`src/rtl/keypad_pkg.sv`:
```
// -----------------------------------------------------------------------------
// keypad_pkg
// Shared definitions for the 4x4 matrix keypad scanner:
//   KEY_ENTER / KEY_DONE : key codes that map to the enter / input-done strobes
//   kp_state_t           : scanner FSM states
//   keymap()             : (row, column) position -> hex key code (Pmod KYPD layout)
// -----------------------------------------------------------------------------
package keypad_pkg;

    localparam logic [3:0] KEY_ENTER = 4'hE;
    localparam logic [3:0] KEY_DONE  = 4'hD;

    typedef enum logic [1:0] {
        SCAN,
        CONFIRM,
        PRESSED
    } kp_state_t;

    // Layout, column 0 leftmost:
    //   r0: 1 2 3 A | r1: 4 5 6 B | r2: 7 8 9 C | r3: 0 F E D
    function automatic logic [3:0] keymap(input logic [1:0] row_idx,
                                          input logic [1:0] col_idx);
        logic [3:0] code;
        code = 4'h0;
        case ({row_idx, col_idx})
            4'h0:    code = 4'h1;
            4'h1:    code = 4'h2;
            4'h2:    code = 4'h3;
            4'h3:    code = 4'hA;
            4'h4:    code = 4'h4;
            4'h5:    code = 4'h5;
            4'h6:    code = 4'h6;
            4'h7:    code = 4'hB;
            4'h8:    code = 4'h7;
            4'h9:    code = 4'h8;
            4'hA:    code = 4'h9;
            4'hB:    code = 4'hC;
            4'hC:    code = 4'h0;
            4'hD:    code = 4'hF;
            4'hE:    code = 4'hE;
            default: code = 4'hD;
        endcase
        return code;
    endfunction

endpackage

```
`src/rtl/keypad_row_sync.sv`:
```
// -----------------------------------------------------------------------------
// keypad_row_sync
// Two-flop synchroniser for the asynchronous, active-low keypad rows.
// Resets to all-high so an idle keypad is seen from the first cycle.
//   clk      in   system clock
//   rst      in   asynchronous reset, active-high
//   row_n_i  in   raw keypad rows (active-low, asynchronous)
//   rs_o     out  synchronised rows
// -----------------------------------------------------------------------------
module keypad_row_sync (
    input  logic       clk,
    input  logic       rst,
    input  logic [3:0] row_n_i,
    output logic [3:0] rs_o
);

    logic [3:0] meta_q;
    logic [3:0] sync_q;

    always_ff @(posedge clk or posedge rst) begin
        if (rst) begin
            meta_q <= 4'hF;
            sync_q <= 4'hF;
        end else begin
            meta_q <= row_n_i;
            sync_q <= meta_q;
        end
    end

    assign rs_o = sync_q;

endmodule

```
`src/rtl/keypad_scanner.sv`:
```
// -----------------------------------------------------------------------------
// keypad_scanner
// Scans a 4x4 matrix keypad one column at a time, debounces the synchronised
// rows and emits exactly one event per physical press (a held key never
// repeats). Digit keys raise digit_valid, E raises enter_pulse, D raises
// done_pulse, each together with key_valid for one cycle.
//   clk          in   system clock
//   rst          in   asynchronous reset, active-high
//   row_n        in   keypad rows, active-low, asynchronous
//   col_n        out  column drive, exactly one column low
//   key_code     out  last accepted key, held until the next one
//   key_valid    out  one-cycle pulse per accepted press
//   key_held     out  high from key_valid until the release is accepted
//   digit_valid  out  key_valid for keys other than E / D
//   enter_pulse  out  key_valid for key E
//   done_pulse   out  key_valid for key D
// -----------------------------------------------------------------------------
module keypad_scanner
    import keypad_pkg::*;
#(
    parameter int SCAN_CYCLES    = 100000,
    parameter int DEBOUNCE_SCANS = 4
) (
    input  logic       clk,
    input  logic       rst,
    input  logic [3:0] row_n,
    output logic [3:0] col_n,
    output logic [3:0] key_code,
    output logic       key_valid,
    output logic       key_held,
    output logic       digit_valid,
    output logic       enter_pulse,
    output logic       done_pulse
);

    localparam int DW = (SCAN_CYCLES > 1) ? $clog2(SCAN_CYCLES) : 1;
    localparam int BW = (DEBOUNCE_SCANS > 0) ? $clog2(DEBOUNCE_SCANS + 1) : 1;

    localparam logic [DW-1:0] DWELL_LAST = DW'(SCAN_CYCLES - 1);
    localparam logic [BW-1:0] DEB_DONE   = BW'(DEBOUNCE_SCANS);

    logic [3:0] rs;

    kp_state_t  state_q, state_d;
    logic [DW-1:0] dwell_q, dwell_d;
    logic [BW-1:0] deb_q, deb_d;
    logic [3:0] col_q, col_d;
    logic [3:0] pat_q, pat_d;
    logic [3:0] code_q, code_d;
    logic       valid_q, valid_d;
    logic       held_q, held_d;
    logic       digit_q, digit_d;
    logic       enter_q, enter_d;
    logic       done_q, done_d;

    logic       sample;
    logic [1:0] row_idx;
    logic [1:0] col_idx;
    logic [3:0] col_next;
    logic [3:0] new_code;

    keypad_row_sync u_row_sync (
        .clk     (clk),
        .rst     (rst),
        .row_n_i (row_n),
        .rs_o    (rs)
    );

    // Free-running dwell: samples stay on a fixed period regardless of state,
    // so a column advanced on release gets a slightly short first dwell. The
    // synchroniser still settles well before that column's sample.
    assign sample  = (dwell_q == DWELL_LAST);
    assign dwell_d = sample ? '0 : dwell_q + DW'(1);

    // Rotate left: col0 -> col1 -> col2 -> col3 -> col0.
    assign col_next = {col_q[2:0], col_q[3]};

    always_comb begin
        col_idx = 2'd3;
        case (col_q)
            4'b1110: col_idx = 2'd0;
            4'b1101: col_idx = 2'd1;
            4'b1011: col_idx = 2'd2;
            default: col_idx = 2'd3;
        endcase
    end

    // Lowest low row in the latched pattern wins when several rows are low.
    always_comb begin
        row_idx = 2'd3;
        for (int i = 3; i >= 0; i--) begin
            if (!pat_q[i]) row_idx = 2'(i);
        end
    end

    assign new_code = keymap(row_idx, col_idx);

    always_ff @(posedge clk or posedge rst) begin
        if (rst) begin
            state_q <= SCAN;
            dwell_q <= '0;
            deb_q   <= '0;
            col_q   <= 4'b1110;
            pat_q   <= 4'hF;
            code_q  <= 4'h0;
            valid_q <= 1'b0;
            held_q  <= 1'b0;
            digit_q <= 1'b0;
            enter_q <= 1'b0;
            done_q  <= 1'b0;
        end else begin
            state_q <= state_d;
            dwell_q <= dwell_d;
            deb_q   <= deb_d;
            col_q   <= col_d;
            pat_q   <= pat_d;
            code_q  <= code_d;
            valid_q <= valid_d;
            held_q  <= held_d;
            digit_q <= digit_d;
            enter_q <= enter_d;
            done_q  <= done_d;
        end
    end

    always_comb begin
        state_d = state_q;
        deb_d   = deb_q;
        col_d   = col_q;
        pat_d   = pat_q;
        code_d  = code_q;
        held_d  = held_q;
        valid_d = 1'b0;
        digit_d = 1'b0;
        enter_d = 1'b0;
        done_d  = 1'b0;

        case (state_q)
            SCAN: begin
                if (sample) begin
                    if (rs == 4'hF) begin
                        col_d = col_next;
                    end else begin
                        pat_d   = rs;
                        deb_d   = BW'(1);
                        state_d = CONFIRM;
                    end
                end
            end

            CONFIRM: begin
                // Acceptance is taken the cycle after the last matching
                // sample; it never coincides with a sample when dwell > 1.
                if (deb_q == DEB_DONE) begin
                    code_d  = new_code;
                    valid_d = 1'b1;
                    enter_d = (new_code == KEY_ENTER);
                    done_d  = (new_code == KEY_DONE);
                    digit_d = (new_code != KEY_ENTER) && (new_code != KEY_DONE);
                    held_d  = 1'b1;
                    deb_d   = '0;
                    state_d = PRESSED;
                end else if (sample) begin
                    if (rs == pat_q) begin
                        deb_d = deb_q + BW'(1);
                    end else begin
                        deb_d   = '0;
                        col_d   = col_next;
                        state_d = SCAN;
                    end
                end
            end

            PRESSED: begin
                // Column frozen: only the pressed key's column is watched,
                // so other keys are invisible until release is accepted.
                if (deb_q == DEB_DONE) begin
                    held_d  = 1'b0;
                    deb_d   = '0;
                    col_d   = col_next;
                    state_d = SCAN;
                end else if (sample) begin
                    deb_d = (rs == 4'hF) ? deb_q + BW'(1) : '0;
                end
            end

            default: begin
                deb_d   = '0;
                state_d = SCAN;
            end
        endcase
    end

    assign col_n       = col_q;
    assign key_code    = code_q;
    assign key_valid   = valid_q;
    assign key_held    = held_q;
    assign digit_valid = digit_q;
    assign enter_pulse = enter_q;
    assign done_pulse  = done_q;

endmodule

```
`config.mk`:
```
export PLATFORM = ihp-sg13g2
export DESIGN_NAME = keypad_scanner
export DESIGN_NICKNAME = d
export VERILOG_FILES = /design/src/rtl/keypad_pkg.sv /design/src/rtl/keypad_row_sync.sv /design/src/rtl/keypad_scanner.sv
export SDC_FILE = /design/constraint.sdc
export NUM_CORES = 1
export LEC_CHECK = 0
export ABC_AREA = 1
export BUFFER_PORTS_ARGS = -buffer_cell sg13g2_buf_2
export CORE_ASPECT_RATIO = 1.25
export CORE_MARGIN = 20
export CORE_UTILIZATION = 35
export DETAILED_ROUTE_END_ITERATION = 12
export GPL_TIMING_DRIVEN = 1
export PLACE_DENSITY_LB_ADDON = 0.05
export SETUP_SLACK_MARGIN = 0.5
export SYNTH_ARGS = -nofsm -noshare
export SYNTH_HDL_FRONTEND = slang
export SYNTH_SLANG_ARGS = --single-unit
```
`constraint.sdc`:
```
create_clock -name clk -period 2.6 [get_ports clk]
set_clock_uncertainty 0.1 [all_clocks]
set_input_delay 0.26 -clock clk [delete_from_list [all_inputs] [get_ports clk]]
set_output_delay 0.26 -clock clk [all_outputs]
set_load 0.005 [all_outputs]
```
==> metrics.yaml, run 1 <==
coreArea_um2: 10600
hpwl_um: 4260
globalplace.congestion: 0.470
die_h_um: 157
fin_crit_ns: 1.80
tns_ns: 0
cp_num_buf_inv: 0
area_growth_syn_to_layout_pct: 9.29
slew_violations: 0
crit_required_ns: 2.61
syn-cell-area_um2: 3850
synth_top_area_cell: "dfrbpq_1"
ys_top_cells_by_area: "dfrbpq_1 (60%), inv_1 (5.4%), nand2_1 (4.7%), o21ai_1 (4.5%), nor2_1 (4.1%)"
synth_seq_cells: 47
crit_arrival_ns: 1.81
max_cap_viol_count: 0
clockBufferDepth: 2
synth_xor_area_frac: 0.0339
yosys.area_share.simple: 0.223
hold_path.class: "input pin to flip-flop"
grt_pass1_wl_um: 9180
start_kind: "flip-flop"
grt_pass1_vias: 1530
wl_per_cell_um: 21.2
grt_usage: 0.0402
slowest_stage: "nand4_1"
nets: 269
rrSetupSlack_ns: 0.80
ir_drop_uv: 1670
antennaDiodeCount: 0
status: "finished clean"
routed_wl_um: 5570
clkSlewWorstSetupHoldPaths_ns: 0.04
worst_setup_path_end_kind: "flip-flop"
die_w_um: 134
crit_fanout: 7
synth_compound_area_frac: 0.0792
final.fill_count: 671
h-tree-depth: 3
cts_tree: "built"
ios: 19
antenna_found_initial: 0
cpLargestDelayFamily: "simple AND/OR/NAND/NOR gates"
synth_top_area_frac: 0.598
synth_cell_types: 24
postCtsSetupBuffers: 0
setup_viol: 0
grt_max_degree: 9
port_buffers: 18
postSynthAreaPerCell_um2: 17.0
tightest_slew_ns: 0.356
synth_comb_area_leader: "simple AND/OR/NAND/NOR gates"
cts_buffers: 9
via_count: 1531
rsz0062_at_grt: "no"
post_drt_via_cell_ratio: 5.84
drc: 0
wl_metal3_um: 2330
yosysSeqAreaShare: 0.598
max_slew_margin: 0.858
root_buffer: "buf_4"
hold_viol: 0
fmax_mhz: 556
drtPass1Iterations: 4
design.die.area_um2: 21000
syn-num-nets: 232
critical_path_class: "flip-flop to flip-flop"
ys_warn_count: 1
post_cts_resized: 0
drtIter0Drc: 46
tap_cells: 0
floorplan.initialDensity: 0.363
yosys-mux-area-fraction: 0.00943
grt_overflow_total: 0
wl_metal2_um: 3190
clk_latency_ns: 0.23
post-route-period-util: 0.692
detail-route-antenna-nets: 0
syn_inst: 226
crit_chain: "nand2_2, nor3_2, nand4_1, nor3_2, nand4_1, nor3_2, nand2_2, nand2b_2, nor2b_2"
drive_gt1_frac: 0.130
rows: 30
power.leakage_uw: 0.414
cts_hold_buf: 0
whs_ns: 0.0325
drv_fanout: 0
cpMostUsedCell: "nor3_2"
slowest_delay_ns: 0.27
cts.sinks: 47
wl_metal4_um: 50
power_density_nw_per_um2: 302
==> cells in the mapped netlist (all sizes together) <==
master,count
nand3,7
and2,3
nor2b,5
nor3,11
a21oi,9
nand4,7
o21ai,19
mux2,2
inv,38
xor2,3
dfrbpq,47
nand2b,7
a22oi,2
nand2,27
buf,1
nor4,6
nor2,22
xnor2,6
and3,2
a221oi,2
==> layout make-up <==
type                    count  area [um2]  share of cell area
clock buffers               9         131              0.0311
flip-flops and latches     47        2300               0.547
multi-input cells         140        1330               0.317
inverters                  38         207              0.0492
clock inverters             1        5.44             0.00129
repair buffers             27         229              0.0544
==> cell families (layout without fill, tap and decap cells) <==
family	after synthesis	in the layout
AOI/OAI and AO/OA	32	32
xor gates and xnor gates	9	9
buffers and inverters	39	75
DFF	47	47
muxes	2	2
and+or+nand+nor	97	97
==> final timing paths <==
path                                       from                    to  depth (start not counted)
min                                    row_n[0]  u_row_sync.meta_q[0]                          2
min in group asynchronous                   rst              col_n[1]                          2
max in group asynchronous                   rst              pat_q[0]                          4
min reg2reg                u_row_sync.meta_q[2]    u_row_sync.rs_o[2]                          0
max                                  dwell_q[0]           dwell_q[16]                          9
max reg2reg                          dwell_q[0]           dwell_q[16]                          9
==> cells in the final DEF (no fill, tap or decap), drive strengths merged <==
cell	instances
a21oi	9
a221oi	2
a22oi	2
and2	3
and3	2
buf	36
dfrbpq	47
inv	39
mux2	2
nand2	27
nand2b	7
nand3	7
nand4	7
nor2	22
nor2b	5
nor3	11
nor4	6
o21ai	19
xnor2	6
xor2	3
==> where the power goes <==
| part | switching, uW | internal [uW] | total [uW] |
|---|---|---|---|
| Sequential | 1.37 | 970 | 972 |
| Clock | 151 | 128 | 280 |
| Combinational | 11.9 | 4.78 | 16.7 |
==> per-stage QoR <==
stage / util / power, uW / setup WS [ns] / area (um2) / instances
floorplan: - / 994 / 1.05 / 3850 / 226
global placement: 0.383 / 1000 / 0.882 / 4070 / 252
detailed placement: 0.383 / 1000 / 0.808 / 4070 / 252
CTS: 0.396 / 1280 / 0.795 / 4210 / 262
global route: 0.396 / 1310 / 0.636 / 4210 / 262
finish: 0.396 / 1270 / 0.802 / 4210 / 262
==> flip-flops by register name, indices dropped and copies added, names as in the netlist <==
signal             flops
done_pulse             1
u_row_sync.rs_o        4
key_code               4
pat_q                  4
dwell_q               17
col_n                  4
digit_valid            1
deb_q                  3
key_held               1
state_q                2
u_row_sync.meta_q      4
enter_pulse            1
key_valid              1
==> worst register-to-register path, delay by kind of cell (launching register included) <==
kind	cells	stage delay, ns
DFF	1	0.21
and+or+nand+nor	9	1.36
==> layer usage <==
layer   GRT usage  part of all wire  vias up
Metal5          0                 0        -
Metal4          0            0.0090        0
Metal3     0.0569              0.42       16
Metal2      0.111              0.57      661
Metal1          -                 -      854
Note: power is estimated with default switching activity, not from simulation.
==> run 2, diff against run 1 <==
Clock period 2.6 ns to 1.9 ns, I/O delays scaled along.
==> metrics.yaml, run 2 (synthesized netlist as in run 1, its figures left out) <==
grt_max_degree: 9  # unchanged
post_drt_via_cell_ratio: 5.41  # -7.4%
cts_buffers: 9  # unchanged
drtPass1Iterations: 4  # unchanged
via_count: 1628  # +6.3%
start_kind: "flip-flop"
coreArea_um2: 10600  # unchanged
wl_metal2_um: 3480  # +9.0%
hpwl_um: 4280  # +0.43%
tightest_slew_ns: 0.249  # -0.107 ns
cts_tree: "built"
dpl_cell_area_um2: 4100  # +0.67%
floorplan.initialDensity: 0.363  # unchanged
clockBufferDepth: 2  # unchanged
grt_usage: 0.0437  # +0.00353
routed_wl_um: 6110  # +9.8%
power_density_nw_per_um2: 387  # +28%
grt_overflow_total: 0  # unchanged
wl_per_cell_um: 20.3  # -4.4%
tap_cells: 0  # unchanged
port_buffers: 18  # unchanged
slew_violations: 0  # unchanged
die_h_um: 157  # unchanged
die_w_um: 134  # unchanged
top_register: "dwell_q"
rows: 30  # unchanged
hold_viol: 0  # unchanged
antennaDiodeCount: 0  # unchanged
antenna_found_initial: 0  # unchanged
root_buffer: "buf_4"
power.leakage_uw: 0.391  # -5.5%
globalplace.congestion: 0.470  # about the same
crit_arrival_ns: 1.40  # -0.41 ns
h-tree-depth: 3  # unchanged
fin_crit_ns: 1.38  # -0.414 ns
ios: 19  # unchanged
drtIter0Drc: 84  # +83%
final_common_cell: "dfrbpq_1"
layout_common_cells: "dfrbpq_1 (42), buf_1 (40), inv_1 (37)"
drive_gt1_frac: 0.196  # +0.0662
multi_input_area_um2: 1400  # +5.0%
grt_pass1_wl_um: 9920  # +8.1%
cts.sinks: 47  # unchanged
drv_fanout: 0  # unchanged
regArea_um2: 2310  # +0.39%
setup_viol: 0  # unchanged
largest_reg_flops: 17  # unchanged
hold_path.class: "flip-flop to flip-flop"
worst_setup_path_end_kind: "flip-flop"
clkSlewWorstSetupHoldPaths_ns: 0.05  # about the same
final_area_um2: 4630  # +10%
wl_metal3_um: 2590  # +11%
area_growth_syn_to_layout_pct: 20.4
status: "finished clean"
detail-route-antenna-nets: 0  # unchanged
wl_metal4_um: 47  # -6.0%
max_slew_margin: 0.901  # +0.0427
crit_fanout: 3  # -4
rsz0062_at_grt: "yes"
max_cap_viol_count: 0  # unchanged
crit_required_ns: 1.92  # -0.69 ns
nets: 302  # +12%
post-route-period-util: 0.728  # +0.0368
final.fill_count: 659  # -1.8%
ir_drop_uv: 2380  # +42%
design.die.area_um2: 21000  # unchanged
critical_path_class: "flip-flop to flip-flop"
fmax_mhz: 723  # +30%
tns_ns: 0  # unchanged
clk_latency_ns: 0.24  # about the same
drc: 0  # unchanged
grt_pass1_vias: 1712  # +12%
## run 2: report_power, final
part	total [uW]	switching, uW	internal (uW)
logic	29.0	17.6	11.4
clock network	432	220	211
registers	1330	1.95	1330
total	1790	240	1550
## run 2: layout make-up
| cell class | count | share of cell area |
|---|---|---|
| timing repair buffer | 60 | 0.115 |
| sequential | 47 | 0.499 |
| clock buffer | 15 | 0.0376 |
| clock inverter | 1 | 0.00118 |
| multi-input combinational | 140 | 0.302 |
| inverter | 38 | 0.0454 |
## run 2: repair_timing
item,in CTS,in global routing
setup buffers,8,18
endpoints found under the hold margin,4,0
gates resized for setup,7,18
endpoints found under the setup margin,14,24
hold buffers,4,0
pin swaps,7,18
## run 2: metrics by stage
| step | util | hold WS, ns | cells | power [uW] | setup slack (ns) |
|---|---|---|---|---|---|
| 2_1_floorplan | - | 0.0836 | 226 | 1360 | 0.368 |
| 3_3_place_gp | 0.386 | 0.0836 | 255 | 1370 | 0.306 |
| 3_5_place_dp | 0.386 | 0.0842 | 255 | 1370 | 0.344 |
| 4_1_cts | 0.416 | 0.0967 | 283 | 1810 | 0.442 |
| 5_1_grt | 0.436 | 0.0979 | 301 | 1850 | 0.393 |
| 6_report | 0.436 | 0.0964 | 301 | 1790 | 0.516 |
## run 2: critical path, cell delays in order (launching register included)
cell	delay (ns)
dfrbpq_2	0.20
nand2_2	0.05
nor3_2	0.09
nand4_1	0.17
nor3_2	0.14
nand4_1	0.16
nor3_2	0.15
nand2_2	0.08
nand2b_2	0.03
nor2b_2	0.09
## run 2: worst paths after layout
check                      depth (start not counted)  slack (ns)                 start                   end
max                                                9        0.52            dwell_q[1]           dwell_q[16]
min                                                0         0.1  u_row_sync.meta_q[0]    u_row_sync.rs_o[0]
max reg2reg                                        9        0.52            dwell_q[1]           dwell_q[16]
min reg2reg                                        0         0.1  u_row_sync.meta_q[0]    u_row_sync.rs_o[0]
max in group asynchronous                          4        1.08                   rst  u_row_sync.meta_q[0]
min in group asynchronous                          2        0.21                   rst            done_pulse
## run 2: metal layers
metal   GRT usage  vias up  share of wire
Metal1          -      923              -
Metal2      0.111      692           0.57
Metal5          0        -              0
Metal3     0.0691       13           0.42
Metal4          0        0         0.0077
==> run 3, diff against run 2 <==
Clock period 1.9 ns to 1.2 ns, I/O delays scaled along.
==> metrics.yaml, run 3 (synthesized netlist as in run 1, its figures left out) <==
grt_max_degree: 9  # unchanged
antenna_found_initial: 0  # unchanged
cts_tree: "built"
final_common_cell: "buf_1"
max_cap_viol_count: 0  # unchanged
globalplace.congestion: 0.477  # +1.6%
layout_common_cells: "buf_1 (97), dfrbpq_1 (32), inv_1 (29)"
power.leakage_uw: 0.348  # -11%
hold_path.class: "input pin to async pin"
grt_pass1_vias: 1931  # +13%
max_slew_margin: 0.909  # +0.00797
slowest_delay_ns: 0.19  # about the same
hold_viol: 0  # unchanged
cp_num_buf_inv: 2  # +2
critical_path_class: "flip-flop to flip-flop"
fin_cells: 377  # +25%
setup_ws_ns: -0.179  # -0.695 ns
hpwl_um: 4740  # +11%
cts.sinks: 47  # unchanged
drc: 0  # unchanged
ir_drop_uv: 6640  # +180%
fmax_mhz: 725  # +0.38%
slowest_stage: "dfrbpq_2"
post-route-period-util: 1.15  # +0.421
cpMostUsedCell: "nor3_2"
top_register: "dwell_q"
p_total_uw: 2840  # +59%
drv_fanout: 0  # unchanged
design.die.area_um2: 21000  # unchanged
antennaDiodeCount: 0  # unchanged
pwr-share-seq: 0.741  # -0.002
drtPass1Iterations: 4  # unchanged
drtIter0Drc: 57  # -32%
routed_wl_um: 6700  # +9.6%
grt_pass1_wl_um: 10900  # +10%
grt_overflow_total: 0  # unchanged
start_kind: "flip-flop"
slew_violations: 0  # unchanged
crit_required_ns: 1.22  # -0.70 ns
cts_buffers: 9  # unchanged
setup_viol: 25  # +25
grt_usage: 0.0469  # +0.00319
nets: 378  # +25%
clkSlewWorstSetupHoldPaths_ns: 0.05  # about the same
clk_latency_ns: 0.24  # about the same
post_drt_via_cell_ratio: 4.97  # -8.2%
power_density_nw_per_um2: 515  # +33%
detail-route-antenna-nets: 0  # unchanged
clockBufferDepth: 2  # unchanged
ios: 19  # unchanged
tightest_slew_ns: 0.229  # -0.0200 ns
post-place-cells: 320  # +25%
area_growth_syn_to_layout_pct: 43.6
rows: 30  # unchanged
floorplan.initialDensity: 0.363  # unchanged
tap_cells: 0  # unchanged
crit_chain: "nand2_2, nor3_2, nand4_1, buf_2, nor3_2, nand4_1, nor3_2, buf_1, nor2_1, nor2_1"
crit_arrival_ns: 1.40  # about the same
p_switching_uw: 385  # +61%
worst_setup_path_end_kind: "flip-flop"
violations: "negative setup slack"
clkPwrFrac: 0.242  # about the same
cpLargestDelayFamily: "simple AND/OR/NAND/NOR gates"
p_comb_frac: 0.017  # about the same
h-tree-depth: 3  # unchanged
crit_fanout: 3  # unchanged
fin_crit_ns: 1.38  # -0.00522 ns
die_w_um: 134  # unchanged
die_h_um: 157  # unchanged
drive_gt1_frac: 0.292  # +0.0958
status: "finished with violations"
tns_ns: -1.90  # -1.90 ns
power.internal_uw: 2460  # +59%
largest_reg_flops: 17  # unchanged
root_buffer: "buf_4"
via_count: 1872  # +15%
port_buffers: 18  # unchanged
wl_per_cell_um: 17.8  # -12%
switching_share: 0.135  # +0.00151
rsz0062_at_grt: "yes"
coreArea_um2: 10600  # unchanged
-- run 3: changes by cell type in the layout (fill, tap and decap cells not counted), moves of 4 or more --
cell | previous run | this run
inv_1 | 37 | 29
dfrbpq_2 | 5 | 15
dfrbpq_1 | 42 | 32
buf_2 | 20 | 27
nor3_2 | 3 | 7
inv_4 | 0 | 6
buf_8 | 1 | 13
nor3_1 | 8 | 4
buf_1 | 40 | 97
-- run 3: repair_timing --
item                                   4_1_cts  5_1_grt
endpoints found under the hold margin        4        0
gates resized for setup                     34       29
pin swaps                                   15       14
setup buffers                               24       13
hold buffers                                 4        0
setup endpoints to repair                   49       49
-- run 3: through the flow --
stage	utilization	hold slack, ns	setup WS (ns)	instance area (um2)
final	0.521	0.0264	-0.179	5520
after global routing	0.521	0.00265	-0.293	5520
after CTS	0.496	0.0148	-0.192	5270
after detailed placement	0.438	0.0842	-0.227	4650
after global placement	0.438	0.0845	-0.202	4650
after floorplan	-	0.0708	-0.332	3920
-- run 3: final timing paths --
| path | start | cells past startpoint | end | slack (ns) |
|---|---|---|---|---|
| hold reg to reg | u_row_sync.meta_q[3] | 0 | u_row_sync.rs_o[3] | 0.10 |
| min in group clk | u_row_sync.meta_q[3] | 0 | u_row_sync.rs_o[3] | 0.10 |
| hold / removal | rst | 2 | dwell_q[1] | 0.03 |
| setup / recovery | dwell_q[0] | 10 | dwell_q[15] | -0.18 |
| max in group asynchronous | rst | 4 | u_row_sync.rs_o[2] | 0.65 |
| setup reg to reg | dwell_q[0] | 10 | dwell_q[15] | -0.18 |
-- run 3: area by class of cell --
| class | instances | area [um2] |
|---|---|---|
| inverters | 38 | 247 |
| flip-flops and latches | 47 | 2330 |
| fillers | 624 | 5090 |
| clock buffers | 15 | 174 |
| clock inverters | 1 | 5.44 |
| repair buffers | 136 | 1290 |
| multi-input cells | 140 | 1480 |
-- run 3: power by group through the flow --
stage	Combinational (uW)	Clock, uW	Sequential [uW]
2_1_floorplan	21.1	0	2130
3_3_place_gp	42.0	0	2130
3_5_place_dp	41.3	0	2130
4_1_cts	49.6	720	2110
5_1_grt	55.1	780	2100
6_report	48.7	688	2110
-- run 3: per-layer routing --
metal   routed length (um)  share of wire  track usage
Metal2                4050           0.60        0.127
Metal3                2570           0.38       0.0683
Metal4                  82          0.012            0
Metal5                   0              0            0
-- run 3: worst register-to-register path, delay by kind of cell, from the launching register on --
kind,cells,stage delay [ns]
flops,1,0.19
buf+inv,2,0.22
simple gates,8,0.76
